<file path="src/rtl/uart_pkg.sv">
// Shared types and constants for the UART receive path.
package uart_pkg;

    typedef enum logic [2:0] {
        IDLE      = 3'd0,
        START     = 3'd1,
        DATA      = 3'd2,
        PARITY    = 3'd3,
        STOP      = 3'd4,
        WAIT_HIGH = 3'd5
    } rx_state_t;

    localparam int FRAME_BITS = 11;
    localparam int OVERSAMPLE = 16;
    localparam int MID_SAMPLE = OVERSAMPLE / 2 - 1;

endpackage

</file>
<file path="src/rtl/uart_sync2.sv">
// Two-flop synchronizer for an idle-high asynchronous line; clears to 1.
module uart_sync2 (
    input  logic clk,
    input  logic clr,
    input  logic d,
    output logic q
);

    logic meta;

    // Metastability flop followed by the output flop, both preset high.
    always_ff @(posedge clk or posedge clr) begin
        if (clr) begin
            meta <= 1'b1;
            q    <= 1'b1;
        end else begin
            meta <= d;
            q    <= meta;
        end
    end

endmodule

</file>
<file path="src/rtl/uart_rx.sv">
// UART receiver: 16x oversampled, start-glitch rejection, even parity and
// stop check, single-byte holding register with ready/overrun flags.
module uart_rx
    import uart_pkg::*;
#(
    parameter int DATA_BITS  = 8,
    parameter int OVERSAMPLE = 16
) (
    input  logic                 clk16x,
    input  logic                 clr,
    input  logic                 rxd,
    input  logic                 rdn,
    output logic [DATA_BITS-1:0] d_out,
    output logic                 r_ready,
    output logic                 parity_err,
    output logic                 frame_err,
    output logic                 overrun,
    output logic                 receiving
);

    localparam int CW = $clog2(OVERSAMPLE);
    localparam int BW = $clog2(DATA_BITS);
    localparam logic [CW-1:0] CNT_MID  = CW'(OVERSAMPLE / 2 - 1);
    localparam logic [CW-1:0] CNT_LAST = CW'(OVERSAMPLE - 1);
    localparam logic [BW-1:0] BIT_LAST = BW'(DATA_BITS - 1);

    logic                 rxd_s;
    rx_state_t            state, state_next;
    logic [CW-1:0]        cnt, cnt_next;
    logic [BW-1:0]        bitn, bitn_next;
    logic [DATA_BITS-1:0] shift, shift_next;
    logic                 p_err, p_err_next;
    logic                 commit;

    uart_sync2 u_sync (
        .clk (clk16x),
        .clr (clr),
        .d   (rxd),
        .q   (rxd_s)
    );

    // Frame state and datapath registers.
    always_ff @(posedge clk16x or posedge clr) begin
        if (clr) begin
            state <= IDLE;
            cnt   <= '0;
            bitn  <= '0;
            shift <= '0;
            p_err <= 1'b0;
        end else begin
            state <= state_next;
            cnt   <= cnt_next;
            bitn  <= bitn_next;
            shift <= shift_next;
            p_err <= p_err_next;
        end
    end

    // Next-state, sub-bit counter and bit capture.
    always_comb begin
        state_next = state;
        cnt_next   = cnt;
        bitn_next  = bitn;
        shift_next = shift;
        p_err_next = p_err;
        commit     = 1'b0;
        case (state)
            IDLE: begin
                cnt_next = '0;
                if (!rxd_s) begin
                    state_next = START;
                end else begin
                    state_next = IDLE;
                end
            end
            START: begin
                if (cnt == CNT_MID) begin
                    cnt_next = '0;
                    // A start bit that is high again at its midpoint is a glitch.
                    if (!rxd_s) begin
                        state_next = DATA;
                        bitn_next  = '0;
                    end else begin
                        state_next = IDLE;
                    end
                end else begin
                    cnt_next = cnt + 1'b1;
                end
            end
            DATA: begin
                if (cnt == CNT_LAST) begin
                    cnt_next         = '0;
                    shift_next[bitn] = rxd_s;
                    bitn_next        = bitn + 1'b1;
                    if (bitn == BIT_LAST) begin
                        state_next = PARITY;
                    end else begin
                        state_next = DATA;
                    end
                end else begin
                    cnt_next = cnt + 1'b1;
                end
            end
            PARITY: begin
                if (cnt == CNT_LAST) begin
                    cnt_next   = '0;
                    p_err_next = rxd_s ^ (^shift);
                    state_next = STOP;
                end else begin
                    cnt_next = cnt + 1'b1;
                end
            end
            STOP: begin
                if (cnt == CNT_LAST) begin
                    cnt_next = '0;
                    commit   = 1'b1;
                    // A low stop bit means break or stuck line: wait for idle first.
                    if (rxd_s) begin
                        state_next = IDLE;
                    end else begin
                        state_next = WAIT_HIGH;
                    end
                end else begin
                    cnt_next = cnt + 1'b1;
                end
            end
            WAIT_HIGH: begin
                cnt_next = '0;
                if (rxd_s) begin
                    state_next = IDLE;
                end else begin
                    state_next = WAIT_HIGH;
                end
            end
            default: begin
                state_next = IDLE;
                cnt_next   = '0;
            end
        endcase
    end

    // CPU-visible holding register, flags and activity indicator.
    always_ff @(posedge clk16x or posedge clr) begin
        if (clr) begin
            d_out      <= '0;
            r_ready    <= 1'b0;
            parity_err <= 1'b0;
            frame_err  <= 1'b0;
            overrun    <= 1'b0;
            receiving  <= 1'b0;
        end else begin
            receiving <= (state_next == START) || (state_next == DATA) ||
                         (state_next == PARITY) || (state_next == STOP);
            if (commit) begin
                d_out      <= shift;
                r_ready    <= 1'b1;
                parity_err <= p_err;
                frame_err  <= ~rxd_s;
                overrun    <= r_ready & rdn;
            end else if (!rdn) begin
                r_ready <= 1'b0;
            end else begin
                r_ready <= r_ready;
            end
        end
    end

endmodule

</file>
<file path="config.mk">
export PLATFORM = ihp-sg13g2
export DESIGN_NAME = uart_rx
export DESIGN_NICKNAME = d
export VERILOG_FILES = /design/src/rtl/uart_pkg.sv /design/src/rtl/uart_sync2.sv /design/src/rtl/uart_rx.sv
export SDC_FILE = /design/constraint.sdc
export NUM_CORES = 1
export LEC_CHECK = 0
export ABC_AREA = 1
export BUFFER_PORTS_ARGS = -buffer_cell sg13g2_buf_2
export CELL_PAD_IN_SITES_DETAIL_PLACEMENT = 1
export CELL_PAD_IN_SITES_GLOBAL_PLACEMENT = 1
export CORE_ASPECT_RATIO = 1.5
export CORE_MARGIN = 18
export CORE_UTILIZATION = 35
export DETAILED_ROUTE_END_ITERATION = 7
export HOLD_SLACK_MARGIN = 0.15
export PLACE_DENSITY_LB_ADDON = 0.08
export RECOVER_POWER = 25
export SYNTH_ARGS = -nofsm -noshare
export SYNTH_HDL_FRONTEND = slang
export SYNTH_SLANG_ARGS = --single-unit
</file>
<file path="constraint.sdc">
create_clock -name clk16x -period 1.6 [get_ports clk16x]
set_clock_uncertainty 0.1 [all_clocks]
set_input_delay 0.16 -clock clk16x [delete_from_list [all_inputs] [get_ports clk16x]]
set_output_delay 0.16 -clock clk16x [all_outputs]
set_load 0.01 [all_outputs]
</file>
==> results of run 1 <==
## through the flow
| stage | hold slack (ps) | worst slack, ps | utilization, % |
|---|---|---|---|
| 2_1_floorplan | 83.6 | 543 | - |
| 3_3_place_gp | 86.4 | 411 | 38.3 |
| 5_1_grt | 169 | 93.2 | 40.9 |
| 6_report | 164 | 264 | 40.9 |
| 4_1_cts | 176 | 264 | 41.0 |
| 3_5_place_dp | 86.2 | 277 | 38.3 |
## final cells by class
| cell class | instances | area, um^2 | area share, % |
|---|---|---|---|
| flip-flops and latches | 34 | 1670 | 50.3 |
| multi-input cells | 117 | 1050 | 31.8 |
| repair buffers | 29 | 267 | 8.05 |
| inverters | 27 | 161 | 4.88 |
| clock buffers | 9 | 131 | 3.95 |
| clock inverters | 6 | 32.7 | 0.986 |
## timing repair
item	4_1_cts	5_1_grt
gates resized for setup	0	0
endpoints found under the hold margin	4	0
hold buffers	3	0
## layer usage
metal	part of all wire [%]	global-route usage, %	wire length, um
Metal2	62	14.2	3230
Metal3	37	6.64	1920
Metal4	0.37	0	19
Metal5	0	0	0
## registers in the layout, indices dropped and copies added (netlist names)
signal       count
shift            8
u_sync.q         1
frame_err        1
cnt              4
bitn             3
u_sync.meta      1
p_err            1
d_out            8
state            3
r_ready          1
receiving        1
parity_err       1
overrun          1
## cell usage in the layout (no fill, tap or decap)
| master | count |
|---|---|
| a21o_1 | 1 |
| a21oi_1 | 2 |
| a22oi_1 | 1 |
| buf_1 | 10 |
| buf_2 | 16 |
| buf_4 | 9 |
| dfrbpq_1 | 34 |
| dlygate4sd3_1 | 3 |
| inv_1 | 29 |
| inv_2 | 2 |
| inv_4 | 2 |
| mux2_1 | 1 |
| nand2_1 | 41 |
| nand2_2 | 6 |
| nand2b_1 | 3 |
| nand3_1 | 5 |
| nand3b_1 | 1 |
| nand4_1 | 2 |
| nor2_1 | 13 |
| nor2_2 | 2 |
| nor2b_2 | 1 |
| nor3_1 | 9 |
| nor3_2 | 4 |
| o21ai_1 | 21 |
| xnor2_1 | 3 |
| xor2_1 | 1 |
## path summary, 6_finish.rpt
check,start,endpoint,slack [ps],depth (start not counted)
max in group asynchronous,clr,state[2],720,4
hold reg to reg,cnt[0],cnt[0],190,1
setup reg to reg,state[2],overrun,260,6
min in group clk16x,cnt[0],cnt[0],190,1
setup / recovery,state[2],overrun,260,6
hold / removal,clr,r_ready,160,2
## worst reg2reg max path: stages, from the launching register on
cell and delay (ps):
dfrbpq_1 220, inv_1 70, nor3_1 260, nand2_2 180
buf_1 180, nor3_1 110, a21o_1 90
## cells by family (layout without fill, tap and decap cells)
group	Yosys count	in the layout	synth area share (%)
and+or+nand+nor	87	87	25.7
DFF	34	34	57.3
buffers and inverters	29	71	6.37
AOI/OAI and AO/OA	25	25	7.99
xor gates and xnor gates	4	4	2.00
muxes	1	1	0.625
## power breakdown
part	internal, mW	switching, mW
Clock	0.217	0.214
Combinational	0.0773	0.118
Sequential	1.25	0.0398
==> results by group, run 1 <==
Power and ir drop
  – Worst vdd ir: around 4.2 mV
  – Pwr dens: between 500 and 600 nW/um^2
  – Design Power: 1.91 mW
  – Leak: 291 nW

Place
  – Routability congestion estimate: 0.436
  – HPWL after DPL: approximately 4000 um
  – IO buf count: 16
  – DP Cell Count: 204
  – Area after DPL: 3110 um^2

Clock tree
  – Post-CTS Setup Bufs: 0
  – CTS tree: built
  – Root buf cell: buf_4
  – Sink Count: 34
  – Clk slew on worst S/H paths: around 40 ps
  – Worst skew pair latency: approximately 230 ps
  – Clk buf depth: 2
  – CTS Buf Count: 9
  – CTS H-tree depth: 3

GRT
  – GRT overflow: 0
  – Largest net degree at the start of global routing: 9
  – First-pass GRT wire length: 8490 um
  – Initial antenna violation count: 0
  – Number of global-route vias before repair: 1367
  – Total GRT Usage: 4.94%

Setup path
  – Largest delay share family, worst path: simple AND/OR/NAND/NOR gates
  – Most common cell on crit path: nor3_1
  – Slowest Stage Delay on Critical Path: about 260 ps
  – Worst-path maximum fanout: 8
  – Critical path cell sequence: inv_1 > nor3_1 > nand2_2 > buf_1 > nor3_1 > a21o_1
  – Setup Crit Path Kind: flip-flop to flip-flop
  – Slowest cell on the critical path: nor3_1
  – Startpoint Class: flip-flop
  – Buf/Inv on CP: 2
  – Critical Path RT: 1610 ps
  – Setup crit end kind: flip-flop
  – CP arrival: 1350 ps

STA
  – Crit path time final: 1340 ps
  – Fmax: 748 MHz
  – Final setup vio count: 0
  – Fin crit share: 83.5%
  – Worst Tran Pin Value: 304 ps
  – RSZ-0062 raised after global routing: no
  – Final hold violations: 0
  – Final max-slew violation count: 0
  – Relative max-transition margin: 87.9%
  – Setup_tns: 0 ps
  – Max-fanout violation count: 0

Die
  – Starting Density: 35.8%
  – Core area: 8100 um^2
  – DIE AREA: 16300 um^2
  – Die Span X: 110 um
  – Row count: 29
  – IO Pins: 17
  – Tap Count: 0
  – Chip height: 148 um

Logic synthesis
  – Most frequent cell after synthesis: nand2_1
  – Gate Count Post-Synth: 180
  – Number of synthesized register bits: 34
  – Syn_nets: 184
  – Synth top area cells: dfrbpq_1 57%, nand2_1 10%, o21ai_1 6.6%, inv_1 4.3%, nor2_1 3.2%
  – Seq/Total Area, Yosys: 57.3%
  – Yosys top cell area share: 57.3%
  – Primary FF master, synth: dfrbpq_1
  – Post-synth top area cell: dfrbpq_1
  – Syn_area_per_cell: 16.1 um^2
  – Post-synth top cells: 41 x nand2_1, 34 x dfrbpq_1, 23 x inv_1
  – Unique masters post-synth: 24
  – Post-synthesis cell area: around 2900 um^2
  – Synth warn: 1

Cells and area
  – Final Non-Filler Cells: 222
  – Post-route cell area: 3310 um^2
  – Number of fill cells: 590
  – Nets: 222
  – Area growth syn-to-layout: 14.0%
  – N_diodes: 0
  – Share of cells above drive strength 1: 18.9%

Worst hold path
  – Hold WC Path Type: input port to async pin

Routing
  – Router iterations before antenna repair: 4
  – DR iter-0 viols: approximately 80
  – Routed len/inst: 23.3 um
  – Via count: 1245
  – Residual DRC: 0
  – Routed Antenna Nets: 0
  – Routed WL: 5160 um
  – DR vias/cell: 5.61

Run status
  – Status: completed

Flow run
  – Max Cap Viol: 0
Note: power is estimated with default switching activity, not from simulation.
==> run 2: changes to the inputs <==
--- a/config.mk
+++ b/config.mk
@@ -5,7 +5,7 @@
 export SDC_FILE = /design/constraint.sdc
 export NUM_CORES = 1
 export LEC_CHECK = 0
-export ABC_AREA = 1
+export ABC_AREA = 0
 export BUFFER_PORTS_ARGS = -buffer_cell sg13g2_buf_2
 export CELL_PAD_IN_SITES_DETAIL_PLACEMENT = 1
 export CELL_PAD_IN_SITES_GLOBAL_PLACEMENT = 1
==> constraint.sdc (replaced) <==
create_clock -name clk16x -period 1.3 [get_ports clk16x]
set_clock_uncertainty 0.1 [all_clocks]
set_input_delay 0.13 -clock clk16x [delete_from_list [all_inputs] [get_ports clk16x]]
set_output_delay 0.13 -clock clk16x [all_outputs]
set_load 0.01 [all_outputs]
==> run 2 against run 1 <==
  * Register-to-register slack worse by 180 ps
  * Final area up 1.4%
  * First-iteration DRC count down 52%
  * Sequential cell count unchanged
  * Non-clock buffer count up 14
  * Clock power up 20%
  * Count of clock-buffer cells in the layout unchanged
  * Synthesized cell count down 18%
  * Global-route usage down 0.14 points
  * Final cell count down 10%
  * Fmax up 10%
  * Critical path depth up 1
==> results by group, run 2 <==
Routing
  – DR vias/cell: 5.72 (was 5.61)
  – Residual DRC: 0 (unchanged)
  – Routed WL: 4940 um (was 5160 um)
  – Via count: 1139 (was 1245)
  – Metal2 WL: 3160 um (was 3230 um)
  – Metal3 routed WL: 1760 um (was 1920 um)
  – DR iter-0 viols: 39 (was 81)
  – Router iterations before antenna repair: 4 (unchanged)
  – Metal4 WL: 16 um (was 19 um)
  – Routed len/inst: 24.8 um (was 23.3 um)
  – Routed Antenna Nets: 0 (unchanged)

STA
  – Setup_tns: 0 ps (unchanged)
  – Final max-slew violation count: 0 (unchanged)
  – Final hold violations: 0 (unchanged)
  – Worst Tran Pin Value: 244 ps (was 304 ps)
  – Final setup vio count: 0 (unchanged)
  – Fin crit share: 93.5% (was 83.5%)
  – WHS: 159 ps (was 164 ps)
  – Setup slack after layout: 85.1 ps (was 264 ps)
  – Fmax: 823 MHz (was 748 MHz)
  – Crit path time final: 1210 ps (was 1340 ps)
  – Relative max-transition margin: 90.3% (was 87.9%)
  – Max-fanout violation count: 0 (unchanged)

GRT
  – Number of global-route vias before repair: 1279 (was 1367)
  – Total GRT Usage: 4.80% (was 4.94%)
  – First-pass GRT wire length: 8080 um (was 8490 um)
  – GRT overflow: 0 (unchanged)
  – Largest net degree at the start of global routing: 9 (unchanged)
  – Initial antenna violation count: 0 (unchanged)

Worst hold path
  – Hold WC Path Type: input port to async pin (unchanged)

Clock tree
  – Sink Count: 34 (unchanged)
  – Root buf cell: buf_4 (unchanged)
  – Clk slew on worst S/H paths: 40 ps (about the same)
  – CTS Buf Count: 9 (unchanged)
  – Clk buf depth: 2 (unchanged)
  – CTS H-tree depth: 3 (unchanged)
  – CTS tree: built (unchanged)
  – Worst skew pair latency: 230 ps (about the same)

Die
  – Chip height: 147 um (was 148 um)
  – Die Span X: 110 um (about the same)
  – Tap Count: 0 (unchanged)
  – Row count: 29 (unchanged)
  – Core area: 8050 um^2 (was 8100 um^2)
  – IO Pins: 17 (unchanged)
  – Starting Density: 35.7% (was 35.8%)
  – DIE AREA: 16200 um^2 (was 16300 um^2)

Cells and area
  – Area of the multi-input gates: 1120 um^2 (was 1050 um^2)
  – Util after Layout: 41.7% (was 40.9%)
  – N_diodes: 0 (unchanged)
  – Nets: 199 (was 222)
  – Share of cells above drive strength 1: 17.1% (was 18.9%)
  – Post-route cell area: 3360 um^2 (was 3310 um^2)
  – Number of fill cells: 556 (was 590)
  – Most frequent cells in the layout: 34 x dfrbpq_1, 20 x buf_2, 20 x buf_1, 15 x nand2_1, 13 x o21ai_1 (was 41 x nand2_1, 34 x dfrbpq_1, 29 x inv_1, 21 x o21ai_1, 16 x buf_2)
  – Largest regs: d_out: 8 flops, shift: 8 flops, cnt: 4 flops (unchanged)
  – Register area: 1670 um^2 (unchanged)
  – Commonest non-fill, non-tap cell in the layout: dfrbpq_1 (was nand2_1)
  – Area growth syn-to-layout: 16.6% (was 14.0%)

Setup path
  – Buf/Inv on CP: 3 (was 2)
  – Reg2Reg Depth: 7 (was 6)
  – CP Depth: 7 (was 6)
  – CP arrival: 1230 ps (was 1350 ps)
  – Startpoint Class: flip-flop (unchanged)
  – Critical Path RT: 1310 ps (was 1610 ps)
  – Slowest cell on the critical path: dfrbpq_1 (was nor3_1)
  – Most common cell on crit path: buf_1 (was nor3_1)
  – Setup Crit Path Kind: flip-flop to flip-flop (unchanged)
  – Largest delay share family, worst path: simple AND/OR/NAND/NOR gates (unchanged)
  – Worst-path maximum fanout: 5 (was 8)
  – Setup crit end kind: flip-flop (unchanged)
  – Slowest Stage Delay on Critical Path: 180 ps (was 260 ps)
  – Critical path cell sequence: nand4_1 > buf_1 > nor4_2 > buf_2 > buf_1 > nand3b_1 > mux2_2 (was inv_1 > nor3_1 > nand2_2 > buf_1 > nor3_1 > a21o_1)

Logic synthesis
  – Synth warn: 1 (unchanged)
  – Gate Count Post-Synth: 147 (was 180)
  – Seq/Total Area, Yosys: 57.9% (was 57.3%)
  – Number of synthesized register bits: 34 (unchanged)
  – Most frequent cell after synthesis: dfrbpq_1 (was nand2_1)
  – Yosys top cell area share: 57.9% (was 57.3%)
  – Syn_nets: 151 (was 184)
  – Post-synth top area cell: dfrbpq_1 (unchanged)
  – Post-synthesis cell area: 2880 um^2 (was 2900 um^2)
  – Synth top area cells: dfrbpq_1 58%, mux2_1 7.6%, o21ai_1 4.1%, xnor2_1 4.0%, nand2_1 3.8% (was dfrbpq_1 57%, nand2_1 10%, o21ai_1 6.6%, inv_1 4.3%, nor2_1 3.2%)
  – Post-synth top cells: 34 x dfrbpq_1, 15 x nand2_1, 13 x o21ai_1 (was 41 x nand2_1, 34 x dfrbpq_1, 23 x inv_1)
  – Syn_area_per_cell: 19.6 um^2 (was 16.1 um^2)
  – Primary FF master, synth: dfrbpq_1 (unchanged)
  – Unique masters post-synth: 25 (was 24)

Run status
  – Status: completed (unchanged)

Power and ir drop
  – Clk pwr share: 19.9% (was 22.5%)
  – Switching Fraction: 21.3% (was 19.4%)
  – Seq pwr share: 62.8% (was 67.3%)
  – NetSw: 0.556 mW (was 0.371 mW)
  – Pwr dens: 777 nW/um^2 (was 578 nW/um^2)
  – Leak: 292 nW (was 291 nW)
  – Worst vdd ir: 6.10 mV (was 4.23 mV)
  – P_int: 2.05 mW (was 1.54 mW)
  – Part of the power in combinational logic: 17.3% (was 10.2%)

Place
  – Area after DPL: 3120 um^2 (was 3110 um^2)
  – Worst slack, placed: 20.1 ps (was 277 ps)
  – IO buf count: 16 (unchanged)
  – Routability congestion estimate: 0.469 (was 0.436)
  – HPWL after DPL: 3800 um (was 3920 um)

Flow run
  – Max Cap Viol: 0 (unchanged)
## run 2: cell count changes in the layout (fill, tap and decap cells not counted), sizes merged, moves of 3 or more
| cell | change |
|---|---|
| nor2b | +3 |
| o21ai | -8 |
| nand2 | -31 |
| inv | -21 |
| nor2 | -5 |
| mux2 | +12 |
| nor3 | -9 |
| buf | +14 |
| xor2 | +3 |
| nand2b | +3 |
| nand3b | +4 |
| xnor2 | +5 |
## run 2: kinds of logic after synthesis
family                    Yosys count  share of synthesized area [%]
and+or+nand+nor                    58                           18.7
DFF                                34                           57.9
AOI/OAI and AO/OA                  18                           5.93
muxes                              13                           8.26
xor gates and xnor gates           12                           6.05
buffers and inverters              12                           3.22
## run 2: routing by layer
metal / track usage, % / vias to the layer above / part of all wire (%)
Metal2: 14.6 / 509 / 64
Metal4: 0 / 0 / 0.32
Metal3: 5.82 / 6 / 36
Metal1: - / 624 / -
Metal5: 0 / - / 0
## run 2: cell type report
class / instances / share of cell area (%)
Clock buffer: 9 / 3.89
Clock inverter: 6 / 0.973
Inverter: 6 / 0.973
Multi-Input combinational cell: 101 / 33.4
Sequential cell: 34 / 49.6
Timing Repair Buffer: 43 / 11.2
## run 2: what timing repair did
item | CTS | global route
hold buffers | 3 | 0
endpoints found under the setup margin | 0 | 19
endpoints found under the hold margin | 4 | 0
resized for setup | 0 | 2
setup buffers | 0 | 2
## run 2: path summary, 6_finish.rpt
kind                              from        to  slack (ps)
worst max-delay path            cnt[3]   bitn[1]          90
worst min-delay path               clr  state[1]         160
worst max register to register  cnt[3]   bitn[1]          90
worst min register to register   p_err     p_err         200
max in group asynchronous          clr   bitn[0]         630
min in group clk16x              p_err     p_err         200
## run 2: power by group through the flow
stage / registers [mW] / logic, mW / clock network [mW]
after detailed placement: 1.66 / 0.449 / 0
after floorplan: 1.67 / 0.298 / 0
after global routing: 1.65 / 0.517 / 0.581
after CTS: 1.64 / 0.458 / 0.537
final: 1.64 / 0.451 / 0.519
after global placement: 1.65 / 0.430 / 0
## run 2: worst reg2reg max path: cells and delay by family (launching register included)
family	cells	stage delay (ps)
buffers and inverters	3	330
flip-flops	1	180
multiplexers	1	100
AND/OR/NAND/NOR	3	390
## run 2: metrics by stage
step,cells,power (mW)
after detailed placement,179,2.11
after floorplan,147,1.96
after global routing,199,2.75
after CTS,197,2.64
after global placement,179,2.08
final,199,2.61
==> run 3: changes to the inputs <==
==> constraint.sdc (replaced) <==
create_clock -name clk16x -period 1.3 [get_ports clk16x]
set_clock_uncertainty 0.1 [all_clocks]
set_input_delay 0.065 -clock clk16x [delete_from_list [all_inputs] [get_ports clk16x]]
set_output_delay 0.065 -clock clk16x [all_outputs]
set_load 0.01 [all_outputs]
==> run 3 against run 2 <==
  * Final cell count up 0.50%
  * Sequential power is essentially flat
  * Core utilization decreased by 0.090 points
  * Sequential share of layout area increased by 0.11 points
  * Critical path depth is the same
  * Global-route usage about the same
  * Fmax about the same
  * Final area is 0.22% lower
  * Via count is 0.88% higher
  * Clock power barely moved
  * Count of clock-buffer cells in the layout stayed put
  * Wire length stayed put
  * Largest power group unchanged
==> results by group, run 3 (synthesis gave the netlist of run 2 again) <==
Clock tree
  – CTS H-tree depth: 3 (unchanged)
  – CTS Buf Count: 9 (unchanged)
  – Worst skew pair latency: 230 ps (about the same)
  – Root buf cell: buf_4 (unchanged)
  – Sink Count: 34 (unchanged)
  – Clk slew on worst S/H paths: 40 ps (about the same)
  – CTS tree: built (unchanged)
  – Clk buf depth: 2 (unchanged)

Die
  – Row count: 29 (unchanged)
  – Starting Density: 35.7% (unchanged)
  – Core area: 8050 um^2 (unchanged)
  – IO Pins: 17 (unchanged)
  – Chip height: 147 um (unchanged)
  – DIE AREA: 16200 um^2 (unchanged)
  – Die Span X: 110 um (unchanged)
  – Tap Count: 0 (unchanged)

Cells and area
  – Util after Layout: 41.6% (was 41.7%)
  – Post-route cell area: 3350 um^2 (was 3360 um^2)
  – Most frequent cells in the layout: 34 x dfrbpq_1, 33 x buf_1, 15 x nand2_1, 13 x o21ai_1 (was 34 x dfrbpq_1, 20 x buf_2, 20 x buf_1, 15 x nand2_1, 13 x o21ai_1)
  – Number of fill cells: 558 (was 556)
  – Nets: 200 (was 199)
  – N_diodes: 0 (unchanged)
  – Area growth syn-to-layout: 16.4% (was 16.6%)
  – Final Non-Filler Cells: 200 (was 199)
  – Share of cells above drive strength 1: 10.5% (was 17.1%)
  – Commonest non-fill, non-tap cell in the layout: dfrbpq_1 (unchanged)
  – Largest regs: d_out: 8 flops, shift: 8 flops, cnt: 4 flops (unchanged)

Setup path
  – RR Startpoint: cnt[3] (unchanged)
  – Largest delay share family, worst path: simple AND/OR/NAND/NOR gates (unchanged)
  – CP arrival: 1230 ps (about the same)
  – Buf/Inv on CP: 3 (unchanged)
  – Reg2Reg Depth: 7 (unchanged)
  – Setup Crit Path Kind: flip-flop to flip-flop (unchanged)
  – Setup crit end kind: flip-flop (unchanged)
  – Startpoint Class: flip-flop (unchanged)
  – Worst-path maximum fanout: 5 (unchanged)
  – Slowest Stage Delay on Critical Path: 180 ps (about the same)
  – Slowest cell on the critical path: dfrbpq_1 (unchanged)
  – R2R Path End: bitn[1] (unchanged)
  – Most common cell on crit path: buf_1 (unchanged)
  – Critical path cell sequence: nand4_1 > buf_1 > nor4_2 > buf_2 > buf_1 > nand3b_1 > mux2_2 (unchanged)
  – Critical Path RT: 1310 ps (about the same)
  – CP Depth: 7 (unchanged)
  – Worst R2R Setup Slack: 90 ps (about the same)

Routing
  – Routed WL: 4940 um (unchanged)
  – Routed len/inst: 24.7 um (was 24.8 um)
  – DR iter-0 viols: 44 (was 39)
  – DR vias/cell: 5.75 (was 5.72)
  – Router iterations before antenna repair: 4 (unchanged)
  – Via count: 1149 (was 1139)
  – Residual DRC: 0 (unchanged)
  – Routed Antenna Nets: 0 (unchanged)

GRT
  – Total GRT Usage: 4.80% (about the same)
  – Largest net degree at the start of global routing: 9 (unchanged)
  – First-pass GRT wire length: 8070 um (was 8080 um)
  – Number of global-route vias before repair: 1283 (was 1279)
  – Initial antenna violation count: 0 (unchanged)
  – GRT overflow: 0 (unchanged)

STA
  – Crit path time final: 1210 ps (about the same)
  – Final hold violations: 0 (unchanged)
  – Fin crit share: 93.5% (about the same)
  – Final max-slew violation count: 0 (unchanged)
  – Fmax: 823 MHz (about the same)
  – Final setup vio count: 0 (unchanged)
  – Setup_tns: 0 ps (unchanged)
  – Relative max-transition margin: 90.3% (about the same)
  – Max-fanout violation count: 0 (unchanged)
  – Worst Tran Pin Value: 244 ps (about the same)

Place
  – HPWL after DPL: 3800 um (unchanged)
  – Routability congestion estimate: 0.469 (unchanged)
  – Area after DPL: 3120 um^2 (unchanged)
  – IO buf count: 16 (unchanged)
  – DP Cell Count: 179 (unchanged)

Worst hold path
  – Hold WC Path Type: input port to flip-flop (was input port to async pin)
  – Worst Hold End: u_sync.meta
  – Worst Hold Path Cells: 3
  – Hold_sp: rxd

Power and ir drop
  – Pwr dens: 778 nW/um^2 (was 777 nW/um^2)
  – Leak: 290 nW (was 292 nW)
  – Worst vdd ir: 6.10 mV (about the same)
  – Design Power: 2.61 mW (about the same)

Flow run
  – Max Cap Viol: 0 (unchanged)

Run status
  – Status: completed (unchanged)
==> run 3: cell types whose count changed in the layout (fill, tap and decap cells not counted) <==
cell           change
buf_1             +13
buf_2             -13
dlygate4sd3_1      +1
==> run 3: worst max-delay path by stage <==
stage	startpoint	endpoint
after floorplan	cnt[3]	shift[3]
after global placement	cnt[3]	frame_err
after detailed placement	cnt[2]	overrun
after CTS	cnt[2]	overrun
after global routing	cnt[0]	shift[4]
final	cnt[3]	bitn[1]
==> run 3: repair_timing <==
item                                   in CTS  in global routing
setup buffers                               0                  2
resized for setup                           0                  2
endpoints found under the hold margin       6                  0
hold buffers                                4                  0
setup endpoints to repair                   0                 19
==> run 3: report_power, final <==
group / total, mW / switching, mW / internal [mW]
combinational: 0.450 / 0.256 / 0.194
clock: 0.518 / 0.251 / 0.267
sequential: 1.64 / 0.0484 / 1.59
==> run 3: stage by stage <==
| step | hold WS (ps) | setup WS (ps) |
|---|---|---|
| floorplan | 15.8 | 92.1 |
| detailed placement | 74.4 | 20.1 |
| global route | 201 | -5.72 |
| finish | 201 | 85.1 |
| CTS | 194 | 1.03 |
| global placement | 74.0 | 70.9 |
==> run 3: worst reg2reg max path, delay by kind of cell, from the launching register on <==
| kind | cells | stage delay (ps) |
|---|---|---|
| and+or+nand+nor | 3 | 390 |
| buffers and inverters | 3 | 330 |
| DFF | 1 | 180 |
| muxes | 1 | 100 |
==> run 3: routing by layer <==
| layer | track usage (%) | share of wire, % | vias up | routed length [um] |
|---|---|---|---|---|
| Metal1 | - | - | 625 | - |
| Metal2 | 14.6 | 64 | 518 | 3160 |
| Metal3 | 5.80 | 36 | 6 | 1770 |
| Metal4 | 0 | 0.32 | 0 | 16 |
| Metal5 | 0 | 0 | - | 0 |
==> run 3: final cells by class <==
cell class | instances | area, um^2 | share of cell area, %
clock buffer | 9 | 131 | 3.90
inverter | 6 | 32.7 | 0.975
timing repair buffer | 44 | 368 | 11.0
sequential | 34 | 1670 | 49.7
multi-input combinational | 101 | 1120 | 33.4
clock inverter | 6 | 32.7 | 0.975
